File: config.mk
export PLATFORM = ihp-sg13g2
export DESIGN_NAME = seg_scan_ctrl
export DESIGN_NICKNAME = d
export VERILOG_FILES = /design/src/rtl/seg_scan_ctrl.sv
export SDC_FILE = /design/constraint.sdc
export NUM_CORES = 1
export LEC_CHECK = 0
export ABC_AREA = 1
export BUFFER_PORTS_ARGS = -buffer_cell sg13g2_buf_2
export CORE_ASPECT_RATIO = 0.5
export CORE_MARGIN = 20
export CORE_UTILIZATION = 46
export CTS_CLUSTER_DIAMETER = 80
export DETAILED_ROUTE_END_ITERATION = 12
export GPL_ROUTABILITY_DRIVEN = 0
export PLACE_DENSITY = 0.73
export SKIP_CTS_REPAIR_TIMING = 1
export SLEW_MARGIN = 20
export SYNTH_ARGS = -nofsm -noshare
export SYNTH_HDL_FRONTEND = slang
export SYNTH_SLANG_ARGS = --single-unit
export TNS_END_PERCENT = 100
File: constraint.sdc
create_clock -name clk -period 1.3 [get_ports clk]
set_input_delay 0.065 -clock clk [delete_from_list [all_inputs] [get_ports clk]]
set_output_delay 0.065 -clock clk [all_outputs]
set_load 0.01 [all_outputs]
File: src/rtl/seg_scan_ctrl.sv
// seg_scan_ctrl: 4-digit 7-segment scan sequencer with shadowed patterns and frame-atomic commit.
// Define SEG_SCAN_DIM_EN to add the duty[3:0] input for PWM dimming.
module seg_scan_ctrl #(
    parameter int CLK_DIV   = 50000,
    parameter int BLANK_CYC = 500,
    parameter int CNT_W     = 16
) (
    input  logic       clk,
    input  logic       rst_n,
    input  logic       wr_en,
    input  logic [1:0] wr_addr,
    input  logic [6:0] wr_data,
    input  logic       commit,
    input  logic [3:0] digit_en,
`ifdef SEG_SCAN_DIM_EN
    input  logic [3:0] duty,
`endif
    output logic       busy,
    output logic       frame_tick,
    output logic [1:0] sel,
    output logic [3:0] an,
    output logic [6:0] seg
);
    typedef enum logic {SHOW, BLANK} state_t;
    localparam logic [CNT_W-1:0] SHOW_LAST  = CNT_W'(CLK_DIV - 1);
    localparam logic [CNT_W-1:0] BLANK_LAST = CNT_W'(BLANK_CYC > 0 ? BLANK_CYC - 1 : 0);
    state_t state, state_nx;
    logic [CNT_W-1:0] cnt, cnt_nx;
    logic [1:0] sel_nx;
    logic [6:0] shadow [4];
    logic [6:0] active [4];
    logic pending, advance, boundary, lit, dim_ok;
`ifdef SEG_SCAN_DIM_EN
    logic [3:0] pwm_cnt;
    always_ff @(posedge clk or negedge rst_n)
        if (!rst_n) pwm_cnt <= '0;
        else pwm_cnt <= pwm_cnt + 4'd1;
    assign dim_ok = pwm_cnt < duty;
`else
    assign dim_ok = 1'b1;
`endif
    always_comb begin
        state_nx = state;
        cnt_nx   = cnt + 1'b1;
        advance  = 1'b0;
        if (state == SHOW && cnt == SHOW_LAST) begin
            cnt_nx = '0;
            if (BLANK_CYC > 0) state_nx = BLANK;
            else advance = 1'b1;
        end else if (state == BLANK && cnt == BLANK_LAST) begin
            cnt_nx   = '0;
            state_nx = SHOW;
            advance  = 1'b1;
        end
        sel_nx   = advance ? sel + 2'd1 : sel;
        boundary = advance && sel == 2'd3;
        lit      = state == SHOW && digit_en[sel] && dim_ok;
    end
    assign busy = pending;
    // A commit landing on the boundary itself is held over to the next frame.
    always_ff @(posedge clk or negedge rst_n) begin
        if (!rst_n) begin
            state      <= SHOW;
            cnt        <= '0;
            sel        <= '0;
            pending    <= 1'b0;
            frame_tick <= 1'b0;
            an         <= 4'hF;
            seg        <= 7'h7F;
            for (int i = 0; i < 4; i++) begin
                shadow[i] <= 7'h7F;
                active[i] <= 7'h7F;
            end
        end else begin
            state      <= state_nx;
            cnt        <= cnt_nx;
            sel        <= sel_nx;
            frame_tick <= boundary;
            pending    <= (boundary && pending) ? commit : (pending | commit);
            an         <= lit ? ~(4'b0001 << sel) : 4'hF;
            seg        <= lit ? active[sel] : 7'h7F;
            if (wr_en) shadow[wr_addr] <= wr_data;
            if (boundary && pending)
                for (int i = 0; i < 4; i++) active[i] <= shadow[i];
        end
    end
endmodule

File: ihp-sg13g2_excerpts/config.mk
# Excerpt of ihp-sg13g2/config.mk
# A value set with ?= is a default, which the design's own settings replace.
export DONT_USE_CELLS += \
sg13g2_lgcp_1 \
sg13g2_sighold \
sg13g2_slgcp_1 \
sg13g2_dfrbp_2
export IO_PLACER_V ?= Metal2
export IO_PLACER_H ?= Metal3
export MIN_ROUTING_LAYER    ?= Metal2
export MAX_ROUTING_LAYER    ?= Metal5
File: ihp-sg13g2_excerpts/tech.lef
# Excerpt of ihp-sg13g2/lef/sg13g2_tech.lef
LAYER Metal2
  TYPE ROUTING ;
  DIRECTION VERTICAL ;
  PITCH 0.48 ;
  WIDTH 0.20 ;
END Metal2
LAYER Metal3
  TYPE ROUTING ;
  DIRECTION HORIZONTAL ;
  PITCH 0.42 ;
  WIDTH 0.20 ;
END Metal3
LAYER Metal4
  TYPE ROUTING ;
  DIRECTION VERTICAL ;
  PITCH 0.48 ;
  WIDTH 0.20 ;
END Metal4
LAYER Metal5
  TYPE ROUTING ;
  DIRECTION HORIZONTAL ;
  PITCH 0.42 ;
  WIDTH 0.20 ;
END Metal5
# Excerpt of ihp-sg13g2/lef/sg13g2_stdcell.lef
SITE CoreSite
  CLASS CORE ;
  SIZE 0.48 BY 3.78 ;
END CoreSite
File: ihp-sg13g2_excerpts/setRC.tcl
# Excerpt of ihp-sg13g2/setRC.tcl
# kohm/um and pF/um, for estimates until the routed wires are extracted.
set_layer_rc -layer Metal2 -resistance 2.53519E-03 -capacitance 1.69121E-04
set_layer_rc -layer Metal3 -resistance 1.54329E-03 -capacitance 1.82832E-04
set_layer_rc -layer Metal4 -resistance 6.31424E-04 -capacitance 1.66454E-04
set_layer_rc -layer Metal5 -resistance 6.84051E-04 -capacitance 8.57431E-05
set_wire_rc -signal -resistance 2.07259E-03 -capacitance 1.73072E-04
set_wire_rc -clock -resistance 2.48603E-03 -capacitance 1.44812E-04
File: ihp-sg13g2_excerpts/cells.lib
/* An excerpt, not the whole library; the values are those that the flow read. It holds, for a
   selection of cell families, the type with the most total area after synthesis of run 1. It also
   covers part of the worst setup path after layout of run 1. Delay tables are given for some arcs
   of that path, cut to the rows and columns near its slews and loads. Everything else is left out.
   */
/* ihp-sg13g2/lib/sg13g2_stdcell_typ_1p20V_25C.lib */
library (sg13g2_stdcell_typ_1p20V_25C) {
  delay_model : table_lookup;
  capacitive_load_unit (1,pf);
  leakage_power_unit : "1pW";
  time_unit : "1ns";
  voltage_unit : "1V";
  input_threshold_pct_fall : 50;
  input_threshold_pct_rise : 50;
  nom_temperature : 25;
  nom_voltage : 1.2;
  output_threshold_pct_fall : 50;
  output_threshold_pct_rise : 50;
  slew_lower_threshold_pct_fall : 20;
  slew_lower_threshold_pct_rise : 20;
  slew_upper_threshold_pct_fall : 80;
  slew_upper_threshold_pct_rise : 80;
  operating_conditions (sg13g2_stdcell_typ_1p20V_25C) {
    process : 1;
    temperature : 25;
    voltage : 1.2;
  }
  lu_table_template (TIMING_DELAY_7x7ds1) {
    variable_1 : input_net_transition;
    variable_2 : total_output_net_capacitance;
  }
  cell (sg13g2_buf_2) {
    area : 9.072;
    pin (X) {
      direction : "output";
      function : "A";
      max_capacitance : 0.6;
      timing () {
        related_pin : "A";
        timing_sense : positive_unate;
        timing_type : combinational;
        cell_fall (TIMING_DELAY_7x7ds1) {
          index_1 ("0.0186, 0.0966, 0.174, 0.3294");
          index_2 ("0.001, 0.0468");
          values ( \
            "0.0610477, 0.122568", \
            "0.0973287, 0.160149", \
            "0.121182, 0.185907", \
            "0.154834, 0.224317" \
          );
        }
      }
    }
    pin (A) {
      direction : "input";
      capacitance : 0.00261926;
    }
  }
  cell (sg13g2_dfrbpq_1) {
    area : 48.9888;
    cell_leakage_power : 510.516;
    pin (Q) {
      direction : "output";
      function : "IQ";
      max_capacitance : 0.3;
    }
    pin (CLK) {
      direction : "input";
      capacitance : 0.00276968;
    }
    pin (D) {
      direction : "input";
      capacitance : 0.00141962;
    }
    pin (RESET_B) {
      direction : "input";
      capacitance : 0.00508666;
    }
    ff (IQ,IQN) {
      clear : "RESET_B'";
      clocked_on : "CLK";
      next_state : "D";
    }
  }
  cell (sg13g2_dfrbpq_2) {
    area : 50.8032;
    pin (Q) {
      direction : "output";
      function : "IQ";
      max_capacitance : 0.6;
      timing () {
        related_pin : "CLK";
        timing_sense : non_unate;
        timing_type : rising_edge;
        cell_rise (TIMING_DELAY_7x7ds1) {
          index_1 ("0.0186, 0.0966");
          index_2 ("0.001, 0.0468, 0.078");
          values ( \
            "0.167479, 0.239245, 0.282804", \
            "0.205028, 0.276785, 0.320311" \
          );
        }
      }
    }
    pin (CLK) {
      direction : "input";
      capacitance : 0.00277906;
    }
    pin (D) {
      direction : "input";
      capacitance : 0.00142328;
    }
    pin (RESET_B) {
      direction : "input";
      capacitance : 0.00513072;
    }
    ff (IQ,IQN) {
      clear : "RESET_B'";
      clocked_on : "CLK";
      next_state : "D";
    }
  }
  cell (sg13g2_inv_1) {
    area : 5.4432;
    pin (Y) {
      direction : "output";
      function : "!(A)";
      max_capacitance : 0.3;
      timing () {
        related_pin : "A";
        timing_sense : negative_unate;
        timing_type : combinational;
        cell_fall (TIMING_DELAY_7x7ds1) {
          index_1 ("0.0186, 0.0966, 0.174");
          index_2 ("0.001, 0.0234, 0.039");
          values ( \
            "0.0198838, 0.0721482, 0.106608", \
            "0.0396842, 0.11785, 0.155482", \
            "0.0504068, 0.151895, 0.196172" \
          );
        }
      }
    }
    pin (A) {
      direction : "input";
      capacitance : 0.00286745;
    }
  }
  cell (sg13g2_mux2_1) {
    area : 18.144;
    cell_leakage_power : 246.339;
    pin (X) {
      direction : "output";
      function : "(!S*A0)+(S*A1)";
      max_capacitance : 0.3;
    }
    pin (A0) {
      direction : "input";
      capacitance : 0.00278055;
    }
    pin (A1) {
      direction : "input";
      capacitance : 0.00288461;
    }
    pin (S) {
      direction : "input";
      capacitance : 0.00505031;
    }
  }
  cell (sg13g2_nand2_1) {
    area : 7.2576;
    pin (Y) {
      direction : "output";
      function : "!(A*B)";
      max_capacitance : 0.3;
      timing () {
        related_pin : "A";
        timing_sense : negative_unate;
        timing_type : combinational;
        cell_rise (TIMING_DELAY_7x7ds1) {
          index_1 ("0.0186, 0.0966");
          index_2 ("0.001, 0.0234, 0.039");
          values ( \
            "0.022718, 0.0868603, 0.130096", \
            "0.0437056, 0.129513, 0.174291" \
          );
        }
      }
    }
    pin (A) {
      direction : "input";
      capacitance : 0.00288593;
    }
    pin (B) {
      direction : "input";
      capacitance : 0.00297812;
    }
  }
  cell (sg13g2_nand3_1) {
    area : 9.072;
    pin (Y) {
      direction : "output";
      function : "!(A*B*C)";
      max_capacitance : 0.3;
      timing () {
        related_pin : "A";
        timing_sense : negative_unate;
        timing_type : combinational;
        cell_fall (TIMING_DELAY_7x7ds1) {
          index_1 ("0.0186, 0.0966");
          index_2 ("0.001, 0.0234");
          values ( \
            "0.0439296, 0.180243", \
            "0.0694206, 0.217081" \
          );
        }
      }
      timing () {
        related_pin : "B";
        timing_sense : negative_unate;
        timing_type : combinational;
        cell_fall (TIMING_DELAY_7x7ds1) {
          index_1 ("0.0186, 0.0966");
          index_2 ("0.001, 0.0234");
          values ( \
            "0.0533148, 0.188643", \
            "0.0793009, 0.223065" \
          );
        }
      }
    }
    pin (A) {
      direction : "input";
      capacitance : 0.00287977;
    }
    pin (B) {
      direction : "input";
      capacitance : 0.00300949;
    }
    pin (C) {
      direction : "input";
      capacitance : 0.00297917;
    }
  }
  cell (sg13g2_nor3_2) {
    area : 16.3296;
    pin (Y) {
      direction : "output";
      function : "!(A+B+C)";
      max_capacitance : 0.6;
      timing () {
        related_pin : "A";
        timing_sense : negative_unate;
        timing_type : combinational;
        cell_rise (TIMING_DELAY_7x7ds1) {
          index_1 ("0.0186, 0.0966, 0.174, 0.3294");
          index_2 ("0.001, 0.0468");
          values ( \
            "0.0698204, 0.274513", \
            "0.0948904, 0.301871", \
            "0.109775, 0.323608", \
            "0.128533, 0.362803" \
          );
        }
      }
    }
    pin (A) {
      direction : "input";
      capacitance : 0.00575969;
    }
    pin (B) {
      direction : "input";
      capacitance : 0.0057518;
    }
    pin (C) {
      direction : "input";
      capacitance : 0.00557185;
    }
  }
  cell (sg13g2_o21ai_1) {
    area : 9.072;
    cell_leakage_power : 126.64;
    pin (Y) {
      direction : "output";
      function : "!((A1+A2)*B1)";
      max_capacitance : 0.3;
    }
    pin (A1) {
      direction : "input";
      capacitance : 0.00337155;
    }
    pin (A2) {
      direction : "input";
      capacitance : 0.0033406;
    }
    pin (B1) {
      direction : "input";
      capacitance : 0.00320963;
    }
  }
}
== Word-level counts from Yosys, hierarchy flattened ==
Index checks and enable logic that the tools add are counted.
Widths: inputs -> output; s select.
Storage, ports and cells
  memory bits (read-only): 0
  memory bits (writable): 0
  output and inout port bits: 15
  input bits: 17
  memories: 0
  register bits after elaboration: 88
  bits in latches: 0
Cells by class
  equal/unequal tests: 3
  muxes and demuxes: 17
  reduce and logical (&&, ||, !) cells: 7
  $add $sub $neg: 2
  multiply operators: 0
  div/mod/pow operators: 0
  shifts and indexed selects: 1
  bitwise logic cells: 5
  magnitude comparators: 4
Operator list (number)
  $mux 16: 2
  $bwmux 28: 1
  $mux 7: 4
  $add 16x1->16 const B: 1
  $eq 16x16->1 const B: 1
  $eq 16x9->1 const B: 1
  $bmux 7 s2: 1
  $demux 7 s2: 1
  $ge 3x3->1 const B: 2
  $logic_and 1x1->1: 6
  $mux 1: 6
  $not 2->3: 2
  $mux 4: 1
  $not 4->4: 1
  $shl 1x2->4 const A: 1
  $lt 2x3->1 const B: 1
  $lt 3x1->1 const B: 1
  $add 2x1->2 const B: 1
  $bmux 1 s2: 1
  $eq 2x2->1 const B: 1
  $reduce_bool 2->1: 1
  $not 1->1: 1
  $or 1x1->1: 1

== Logic depth before layout (Yosys ltp) ==
Gate-level depths: netlist of run 1.
  depth after elaboration: 7
  gate-level depth with buffers: 10

== Least setup slack after synthesis of run 1 ==
No wires, ideal clock.
  path type: register to register
  from: reg cnt[0]
  to: reg cnt[14]
  cell stages (with the launch flop): 11
  data required time: 1.180 ns
  arrival: 1.067 ns
  setup time: 0.120 ns
  path slack: 0.113 ns
  buffers on the path: 0
  period minus slack after synthesis: 1.187 ns
  cells stage by stage: dfrbpq_1 > nand2_2 > nor3_2 > nand3_1 > nor3_2 > nand3_1 > nor2_1 > nand3_1 > nand2_1 > nand2_1 > nor2_1
Between the ends
  word-level cells in the longest chain between the ends: 4
  elaborated cells on any way between the ends: 7
Ends and longest elaborated chain
  start, declared: line 28  | logic [CNT_W-1:0] cnt, cnt_nx;
  start signal, assigned: line 76  | cnt <= cnt_nx;
  parallel branches: the longest is 3 deep, another holds $add 16x1->16
  $mux 16 (*): line 46  | if (state == SHOW && cnt == SHOW_LAST) begin
  net cnt_nx[14]: line 28
Mark *: on every way through the listed nets, which the timed path passes.
A chain may end at the register's enable or synchronous reset.

== Worst setup path in the final report of run 1 ==
  from: reg cnt[2]
  to: reg cnt[15]
Same word-level chain as after synthesis.

== The excerpt's cells in the synthesized netlist of run 1 ==
Instances and area
  dfrbpq_1: number 88, total area 4311.0 um^2
  mux2_1: number 28, total area 508.0 um^2
  o21ai_1: number 38, total area 344.7 um^2
  nand2_1: number 41, total area 297.6 um^2
  inv_1: number 34, total area 185.1 um^2
  nand3_1: number 12, total area 108.9 um^2
  nor3_2: number 6, total area 98.0 um^2
  types not in the excerpt (15): number 92, total area 847.3 um^2
  all cells: number 339, total area 6700.6 um^2

== Cell delays on the worst setup path of the routed design of run 1 ==
With extracted wires. A load is pins plus wire; the timer also models wire resistance, so a delay can differ from the table's value at that load.
Start of the path
  path type: register to register
  clock arrival at the launching flip-flop: 0.2941 ns
Arc by arc
  dfrbpq_2: pins CLK -> Q, edges rise -> rise, wire delay to the input 0.0000 ns, input transition 0.0281 ns, fanout 4, output load 0.0184 pF, cell delay 0.1993 ns
  inv_1: pins A -> Y, edges rise -> fall, wire delay to the input 0.0001 ns, input transition 0.0499 ns, fanout 2, output load 0.0117 pF, cell delay 0.0576 ns
  nor3_2: pins A -> Y, edges fall -> rise, wire delay to the input 0.0001 ns, input transition 0.0467 ns, fanout 2, output load 0.0076 pF, cell delay 0.1086 ns
  nand3_1: pins B -> Y, edges rise -> fall, wire delay to the input 0.0000 ns, input transition 0.0844 ns, fanout 2, output load 0.0134 pF, cell delay 0.1540 ns
  nor3_2: pins A -> Y, edges fall -> rise, wire delay to the input 0.0002 ns, input transition 0.1340 ns, fanout 2, output load 0.0088 pF, cell delay 0.1379 ns
  nand3_1: pins B -> Y, edges rise -> fall, wire delay to the input 0.0001 ns, input transition 0.0947 ns, fanout 2, output load 0.0114 pF, cell delay 0.1456 ns
  buf_2: pins A -> X, edges fall -> fall, wire delay to the input 0.0001 ns, input transition 0.1189 ns, fanout 2, output load 0.0119 pF, cell delay 0.1192 ns
  nor3_2: pins A -> Y, edges fall -> rise, wire delay to the input 0.0002 ns, input transition 0.0336 ns, fanout 2, output load 0.0065 pF, cell delay 0.0993 ns
  nand3_1: pins A -> Y, edges rise -> fall, wire delay to the input 0.0001 ns, input transition 0.0800 ns, fanout 1, output load 0.0042 pF, cell delay 0.0846 ns
  nand2_1: pins A -> Y, edges fall -> rise, wire delay to the input 0.0000 ns, input transition 0.0673 ns, fanout 1, output load 0.0037 pF, cell delay 0.0451 ns
  nor2_1: pins B -> Y, edges rise -> fall, wire delay to the input 0.0000 ns, input transition 0.0563 ns, fanout 1, output load 0.0023 pF, cell delay 0.0360 ns
End of the path
  arrival: 1.4822 ns
  data required time: 1.4828 ns
  path slack: 0.0005 ns

==> results by group, run 1 <==
Outcome
  • Status: finished with violations
  • Failing checks: fanout limit

Worst setup path
  • Worst R2R Path Depth: 10
  • Crit path required time: 1.48 ns
  • CP endpoint kind: flip-flop
  • Reg2reg end: cnt[15]
  • Worst R2R Start: cnt[2]
  • Reg2reg setup slack: 0.0005 ns
  • Crit Path Class: reg -> reg
  • Largest fanout on the critical path: 4
  • Startpoint Class: flip-flop
  • Crit path DAT: approximately 1.5 ns

Power
  • Worst vdd ir: approximately 5.4 mV
  • Leakage: 393 nW
  • PD cells: between 800 and 900 mW/mm²

Timing
  • Clock skew: around 0.0089 ns
  • Highest Clock Rate: 770 MHz
  • Fin. Hold Viols: 0
  • RSZ-0062 raised after global routing: yes
  • Rel. slew slack: 0.899
  • Max-fanout violation count: 1
  • Slew @ Worst Pin: 0.254 ns
  • Final slew viol count: 0
  • Final setup fails: 0
  • Period utilization: 1.00
  • Setup TNS Final: 0 ns
  • Final min period: 1.30 ns
  • Setup ws final: between 0.0005 and 0.0006 ns

Global route
  • Number of global-route vias before repair: approximately 2800
  • Largest net degree at the start of global routing: 17
  • GR peak layer: Metal2
  • Antenna violations before repair: 0
  • GR Util Metal2: 0.147
  • Metal4 GRT Util: 0.000171
  • GR Layer Usage Metal3: 0.0897
  • First-pass GRT wire length: around 17000 µm
  • Gr ovfl total: 0
  • Total GRT Usage: 0.0573

Synth
  • #FFs+latches synth: 88
  • Main area contributors after synthesis: dfrbpq_1, mux2_1, o21ai_1
  • Syn. warnings: 1
  • Mapped Cells: approximately 340
  • Seq/Total Area, Yosys: 0.643
  • Number of unique standard cell types used by synthesis: 22
  • Post-synth net total: 356
  • Area share of the largest cell type after synthesis: 0.643
  • Netlist Area Pre-Place: roughly 0.0067 mm²
  • Synth area leader: dfrbpq_1
  • Syn_area_per_cell: approximately 20 µm²

Finish
  • Fillers: approximately 600
  • Layout net count: roughly 460
  • Final instance area: 0.00840 mm²
  • Area grow syn2layout: 25.4%
  • Diode count: 0
  • Ratio of cells with drive above 1 in the final layout: 0.168
  • Finished Layout Cells: about 450

Floorplanning
  • Die ar.: roughly 0.026 mm²
  • Core area: roughly 0.014 mm²
  • Die height: 125 µm
  • N_taps: 0
  • Row cnt: 21
  • Chip width: 211 µm
  • IO Count: 32
  • Initial cell density of the core: 0.495

Clock network
  • Clock Tree Buf Depth: 2
  • Clock Sink Count: just under 90
  • H-tree Lvls: 4
  • Reg clk slew, reported paths: ~0.030 ns
  • Clock Latency Late Sink: about 0.29 ns
  • CTS tree: done
  • Root buffer cell: buf_8
  • Total CTS buffers: 17

Placement
  • Placed cells: just over 400
  • DP Worst Slack: -0.0126 ns
  • IO buf count: 31
  • Hpwl dp: a little over 8000 µm
  • Placed Instance Area: roughly 0.0072 mm²

Hold path
  • Worst Hold End: shadow[9]
  • Worst hold path cell count: 3
  • Min-delay src: wr_addr[1]
  • HP Class: in -> reg

Route
  • DRT antenna net count: 0
  • DR vias: between 2000 and 3000
  • Post-route DRC: 0
  • Via density: just over 6
  • Routed len/inst: approximately 25 µm
  • Drt total wl: around 11000 µm
  • DRT iter0 DRCs: 168
  • First drt pass iteration count: 4

Run
  • Max_cap viols: 0
-- per-layer routing --
layer | wire, µm | vias up
Metal1 | - | 1421
Metal2 | 6360 | 1273
Metal3 | 4710 | 62
Metal4 | 223 | 0
Metal5 | 0 | -
-- worst max-delay path, stage by stage, from the launching register on --
cell	delay (ns)
dfrbpq_2	0.20
inv_1	0.06
nor3_2	0.11
nand3_1	0.15
nor3_2	0.14
nand3_1	0.15
buf_2	0.12
nor3_2	0.10
nand3_1	0.08
nand2_1	0.05
nor2_1	0.04
-- cells by family after synthesis --
logic type,count (synthesis),synth area share
buffers and inverters,43,0.0433
AO/OA/AOI/OAI,41,0.0563
XOR/XNOR,5,0.0108
flip-flops,88,0.643
AND/OR/NAND/NOR,134,0.170
multiplexers,28,0.0758
-- placed cells by master, fill, tap and decap left out, types with 12 or more instances in the layout --
master,n
buf_2,35
nor2_1,37
buf_1,45
o21ai_1,38
dfrbpq_1,84
mux2_1,28
inv_1,41
nand2_1,40
buf_16,17
nand3_1,12
-- registers in the layout (all words and copies together), names as in the netlist --
register,count
active,28
frame_tick,1
state,1
an,4
cnt,16
busy,1
sel,2
seg,7
shadow,28
-- power by group --
group          internal [mW]  total, mW  switching, mW
clock                   1.86       2.68          0.822
combinational         0.0769      0.183          0.106
sequential              3.82       3.87         0.0546
total                   5.75       6.73          0.982
-- Yosys cell counts --
cell,count
inv_1,34
a21oi_1,2
nand2_1,41
nand2b_1,11
nor3_2,6
nor3_1,6
buf_4,1
nor2_1,40
a221oi_1,1
nand2_2,1
buf_8,2
inv_2,1
nand3_1,12
xnor2_1,4
buf_1,5
nor2b_1,2
o21ai_1,38
nor4_1,12
dfrbpq_1,88
nand4_1,3
xor2_1,1
mux2_1,28
-- worst max-delay path by stage --
stage / start / endpoint / slack (ns) / depth (start not counted)
after detailed placement: cnt[2] / cnt[14] / -0.01 / 10
after floorplan: cnt[0] / cnt[14] / 0.11 / 10
after CTS: cnt[0] / cnt[14] / -0.03 / 10
after global routing: cnt[2] / cnt[15] / -0.13 / 10
final: cnt[2] / cnt[15] / 0.0005 / 10
after global placement: cnt[4] / active[12] / 0.06 / 8
-- area by class of cell --
class | instances | area (µm²) | share of cell area
inverters | 35 | 194 | 0.0231
clock inverters | 8 | 43.5 | 0.00518
clock buffers | 17 | 749 | 0.0892
multi-input cells | 208 | 2130 | 0.254
repair buffers | 96 | 963 | 0.115
flip-flops and latches | 88 | 4320 | 0.514
-- through the flow --
stage	util	power [mW]	hold WS, ns
5_1_grt	0.621	6.89	0.107
6_report	0.621	6.73	0.115
2_1_floorplan	-	3.95	0.146
3_3_place_gp	0.534	4.04	0.230
4_1_cts	0.593	6.75	-0.0697
3_5_place_dp	0.534	4.06	0.237
Note: power is estimated with default switching activity, not from simulation.
==> run 2, diff against run 1 <==
CORE_MARGIN = not set   (was 20)
HOLD_SLACK_MARGIN = 0.06   (was not set)
==> results by group, run 2 (synthesis gave the netlist of run 1 again) <==
Outcome
  • Status: finished with violations
  • Failing checks: fanout limit

Global route
  • First-pass GRT wire length: ~17000 µm
  • Largest net degree at the start of global routing: 17
  • Total GRT Usage: 0.0604
  • Gr ovfl total: 0
  • Antenna violations before repair: 0
  • Number of global-route vias before repair: 2642

Clock network
  • Clock Sink Count: between 80 and 90
  • Clock Latency Late Sink: around 0.30 ns
  • Clock Tree Buf Depth: 2
  • H-tree Lvls: 4
  • Reg clk slew, reported paths: ~0.030 ns
  • Root buffer cell: buf_8
  • CTS tree: done
  • Total CTS buffers: 17

Hold path
  • Min-delay src: wr_en
  • HP Class: in -> reg

Route
  • Metal4 wire length: about 250 µm
  • Via density: about 5.9
  • DRT antenna net count: 0
  • DR vias: ~2700
  • Routed len/inst: ~24 µm
  • DRT iter0 DRCs: approximately 180
  • Metal2 Wirelength: between 6000 and 7000 µm
  • Metal3 WL post-DR: about 4300 µm
  • Post-route DRC: 0
  • First drt pass iteration count: 4
  • Drt total wl: 10800 µm

Finish
  • Fillers: a little under 700
  • Layout net count: 462
  • Diode count: 0
  • Ratio of cells with drive above 1 in the final layout: 0.191
  • Largest regs: active: 28 flops, shadow: 28 flops, cnt: 16 flops
  • Final Util: 0.590
  • Area grow syn2layout: 24.8%
  • Most frequent cells in the layout: dfrbpq_1, buf_2, inv_1
  • Commonest non-fill, non-tap cell in the layout: dfrbpq_1

Worst setup path
  • CP max stage delay: ~0.2 ns
  • Crit path required time: about 1.5 ns
  • Startpoint Class: flip-flop
  • CP cell instances: nand2_2 -> nor3_2 -> nand3_1 -> nor3_2 -> nand3_1 -> buf_2 -> nor3_2 -> nand3_1 -> nand2_1 -> nor2_1
  • Largest fanout on the critical path: 4
  • Cell family with most CP delay: simple AND/OR/NAND/NOR gates
  • Crit Path Class: reg -> reg
  • Worst R2R Start: cnt[0]
  • CP max stage cell: dfrbpq_2
  • CP endpoint kind: flip-flop
  • Crit path from: cnt[0]
  • Worst path bufs/invs: 1
  • Crit path DAT: 1.42 ns

Floorplanning
  • Row cnt: 22
  • Chip width: around 200 µm
  • Die height: 120 µm
  • IO Count: 32
  • Initial cell density of the core: 0.473
  • Die ar.: around 0.025 mm²
  • N_taps: 0
  • Core area: between 0.01 and 0.015 mm²

Timing
  • Setup TNS Final: 0 ns
  • RSZ-0062 raised after global routing: yes
  • Slew @ Worst Pin: 0.252 ns
  • Clock skew: approximately 0.011 ns
  • Rel. slew slack: 0.899
  • Fin. Hold Viols: 0
  • WHS: ~0.068 ns
  • Final min period: around 1.2 ns
  • Final setup fails: 0
  • Period utilization: 0.957
  • Highest Clock Rate: between 800 and 900 MHz
  • Max-fanout violation count: 1
  • Final slew viol count: 0

Power
  • Leakage: 430 nW
  • PD cells: slightly above 800 mW/mm²
  • Worst vdd ir: 6.66 mV

Placement
  • Hpwl dp: just under 8000 µm
  • IO buf count: 31

Run
  • Max_cap viols: 0
-- run 2: final timing paths --
path | end | cells after the start | slack, ns
worst min register to register | shadow[17] | 2 | 0.29
worst max register to register | cnt[15] | 10 | 0.06
worst min-delay path | shadow[14] | 3 | 0.07
max in group asynchronous | active[24] | 4 | 0.46
worst max-delay path | cnt[15] | 10 | 0.06
min in group asynchronous | shadow[21] | 2 | 0.38
-- run 2: worst register-to-register path, stage by stage, from the launching register on --
cell and delay [ns]:
dfrbpq_2 0.20, nand2_2 0.07, nor3_2 0.09, nand3_1 0.14
nor3_2 0.13, nand3_1 0.12, buf_2 0.11, nor3_2 0.09
nand3_1 0.09, nand2_1 0.05, nor2_1 0.05
-- run 2: layer usage --
layer,vias to the layer above,GRT usage
Metal2,1208,0.164
Metal3,40,0.0876
Metal1,1420,-
Metal5,-,0
Metal4,2,0
-- run 2: area by class of cell --
cell class | instances | area, µm² | area share
Multi-Input combinational cell | 208 | 2140 | 0.256
Clock buffer | 17 | 749 | 0.0896
Clock inverter | 8 | 43.5 | 0.00521
Inverter | 35 | 200 | 0.0239
Sequential cell | 88 | 4320 | 0.517
Timing Repair Buffer | 95 | 904 | 0.108
-- run 2: power by group --
part | switching, mW | internal, mW | total [mW]
Combinational | 0.107 | 0.0769 | 0.184
Clock | 0.828 | 1.86 | 2.69
Sequential | 0.0459 | 3.82 | 3.86
-- run 2: metrics by stage --
step,worst slack (ns),instances,cell area (µm²),power [mW]
2_1_floorplan,0.113,339,6700,3.95
3_3_place_gp,-0.00142,407,7240,4.04
3_5_place_dp,0.0152,407,7240,4.05
4_1_cts,-0.000265,432,8030,6.74
5_1_grt,-0.0410,451,8360,6.90
6_report,0.0559,451,8360,6.73
==> run 3, diff against run 2 <==
CORE_MARGIN = 35   (was not set)
clock period = 1.5 ns   (was 1.3 ns; I/O delays follow)
==> results by group, run 3 (synthesis gave the netlist of run 1 again) <==
Finish
  • Commonest non-fill, non-tap cell in the layout: dfrbpq_1
  • Diode count: 0
  • Ratio of cells with drive above 1 in the final layout: 0.138
  • Area grow syn2layout: 20.3%
  • Largest regs: active: 28 flops, shadow: 28 flops, cnt: 16 flops
  • Most frequent cells in the layout: dfrbpq_1, inv_1, nand2_1
  • Layout net count: 438

Placement
  • Hpwl dp: between 8000 and 9000 µm
  • IO buf count: 31

Clock network
  • Clock Latency Late Sink: ~0.29 ns
  • Root buffer cell: buf_8
  • CTS tree: done
  • H-tree Lvls: 4
  • Clock Tree Buf Depth: 2
  • Total CTS buffers: 17
  • Reg clk slew, reported paths: 0.03 ns
  • Clock Sink Count: 88

Global route
  • Antenna violations before repair: 0
  • Total GRT Usage: 0.0408
  • Gr ovfl total: 0
  • Number of global-route vias before repair: 2655
  • First-pass GRT wire length: around 18000 µm
  • Largest net degree at the start of global routing: 17

Route
  • DRT iter0 DRCs: 146
  • Routed len/inst: around 27 µm
  • Metal3 WL post-DR: between 4000 and 5000 µm
  • Via density: 6.02
  • Post-route DRC: 0
  • Metal4 wire length: approximately 86 µm
  • DRT antenna net count: 0
  • Metal2 Wirelength: about 6700 µm
  • DR vias: approximately 2600
  • First drt pass iteration count: 4
  • Drt total wl: between 10000 and 15000 µm

Timing
  • Clock skew: 0.00824 ns
  • RSZ-0062 raised after global routing: no
  • Final setup fails: 0
  • Rel. slew slack: 0.884
  • Highest Clock Rate: between 700 and 800 MHz
  • Final min period: 1.40 ns
  • Setup TNS Final: 0 ns
  • Fin. Hold Viols: 0
  • Period utilization: 0.933
  • Max-fanout violation count: 1
  • Final slew viol count: 0
  • Slew @ Worst Pin: just under 0.3 ns

Worst setup path
  • Startpoint Class: flip-flop
  • CP max stage delay: about 0.23 ns
  • Cell family with most CP delay: simple AND/OR/NAND/NOR gates
  • CP max stage cell: dfrbpq_1
  • Reg2reg setup slack: 0.10 ns
  • Most frequent CP cell: nand3_1
  • CP cell instances: nand2_2 -> nor3_2 -> nand3_1 -> nor3_2 -> nand3_1 -> nor2_1 -> nand3_1 -> nand2_1 -> nand2_1 -> nor2_1
  • Largest fanout on the critical path: 4
  • Crit path required time: between 1.5 and 2 ns
  • Worst path bufs/invs: 0
  • Crit path DAT: roughly 1.6 ns
  • CP endpoint kind: flip-flop
  • Crit Path Class: reg -> reg

Floorplanning
  • Initial cell density of the core: 0.495
  • IO Count: 32
  • Row cnt: 21
  • Core area: roughly 0.014 mm²
  • Die height: approximately 160 µm
  • Chip width: 241 µm
  • N_taps: 0
  • Die ar.: 0.0374 mm²

Power
  • Leakage: 405 nW
  • Overall power: a little under 6 mW
  • PD cells: 724 mW/mm²
  • Worst vdd ir: around 5.1 mV

Run
  • Max_cap viols: 0

Hold path
  • HP Class: in -> reg

Outcome
  • Status: finished with violations
  • Failing checks: fanout limit
## run 3: area by class of cell
class	instances	area (µm²)
Clock inverter	8	43.5
Multi-Input combinational cell	208	2100
Clock buffer	17	749
Sequential cell	88	4310
Fill cell	647	5470
Timing Repair Buffer	71	664
Inverter	35	192
## run 3: per-layer routing
layer | track usage | vias to the layer above | share of wire
Metal3 | 0.0615 | 19 | 0.40
Metal4 | 0 | 0 | 0.0075
Metal2 | 0.107 | 1184 | 0.59
Metal5 | 0 | - | 0
Metal1 | - | 1369 | -
## run 3: worst paths after layout
path / start / end / cells after the start
min in group asynchronous: rst_n / active[23] / 2
worst max-delay path: cnt[0] / cnt[14] / 10
worst min register to register: shadow[24] / shadow[24] / 2
max in group asynchronous: rst_n / cnt[9] / 4
worst min-delay path: wr_addr[0] / shadow[0] / 3
worst max register to register: cnt[0] / cnt[14] / 10
## run 3: worst reg2reg max path: cells and delay by family (launching register included)
kind / cells / stage delay [ns]
flip-flops: 1 / 0.23
AND/OR/NAND/NOR: 10 / 1.06
## run 3: power by group
part	total (mW)	internal (mW)	switching (mW)
registers	3.35	3.30	0.0475
clock network	2.33	1.61	0.717
logic	0.153	0.0623	0.0907
## run 3: per-stage QoR
| step | instance area [µm²] | worst slack [ns] | hold slack [ns] | util | cells |
|---|---|---|---|---|---|
| 2_1_floorplan | 6700 | 0.313 | 0.156 | - | 339 |
| 3_3_place_gp | 7110 | 0.200 | 0.238 | 0.525 | 391 |
| 3_5_place_dp | 7110 | 0.0952 | 0.239 | 0.525 | 391 |
| 4_1_cts | 7900 | 0.0955 | -0.0760 | 0.584 | 416 |
| 5_1_grt | 8060 | 0.000215 | 0.0965 | 0.596 | 427 |
| 6_report | 8060 | 0.101 | 0.0923 | 0.596 | 427 |
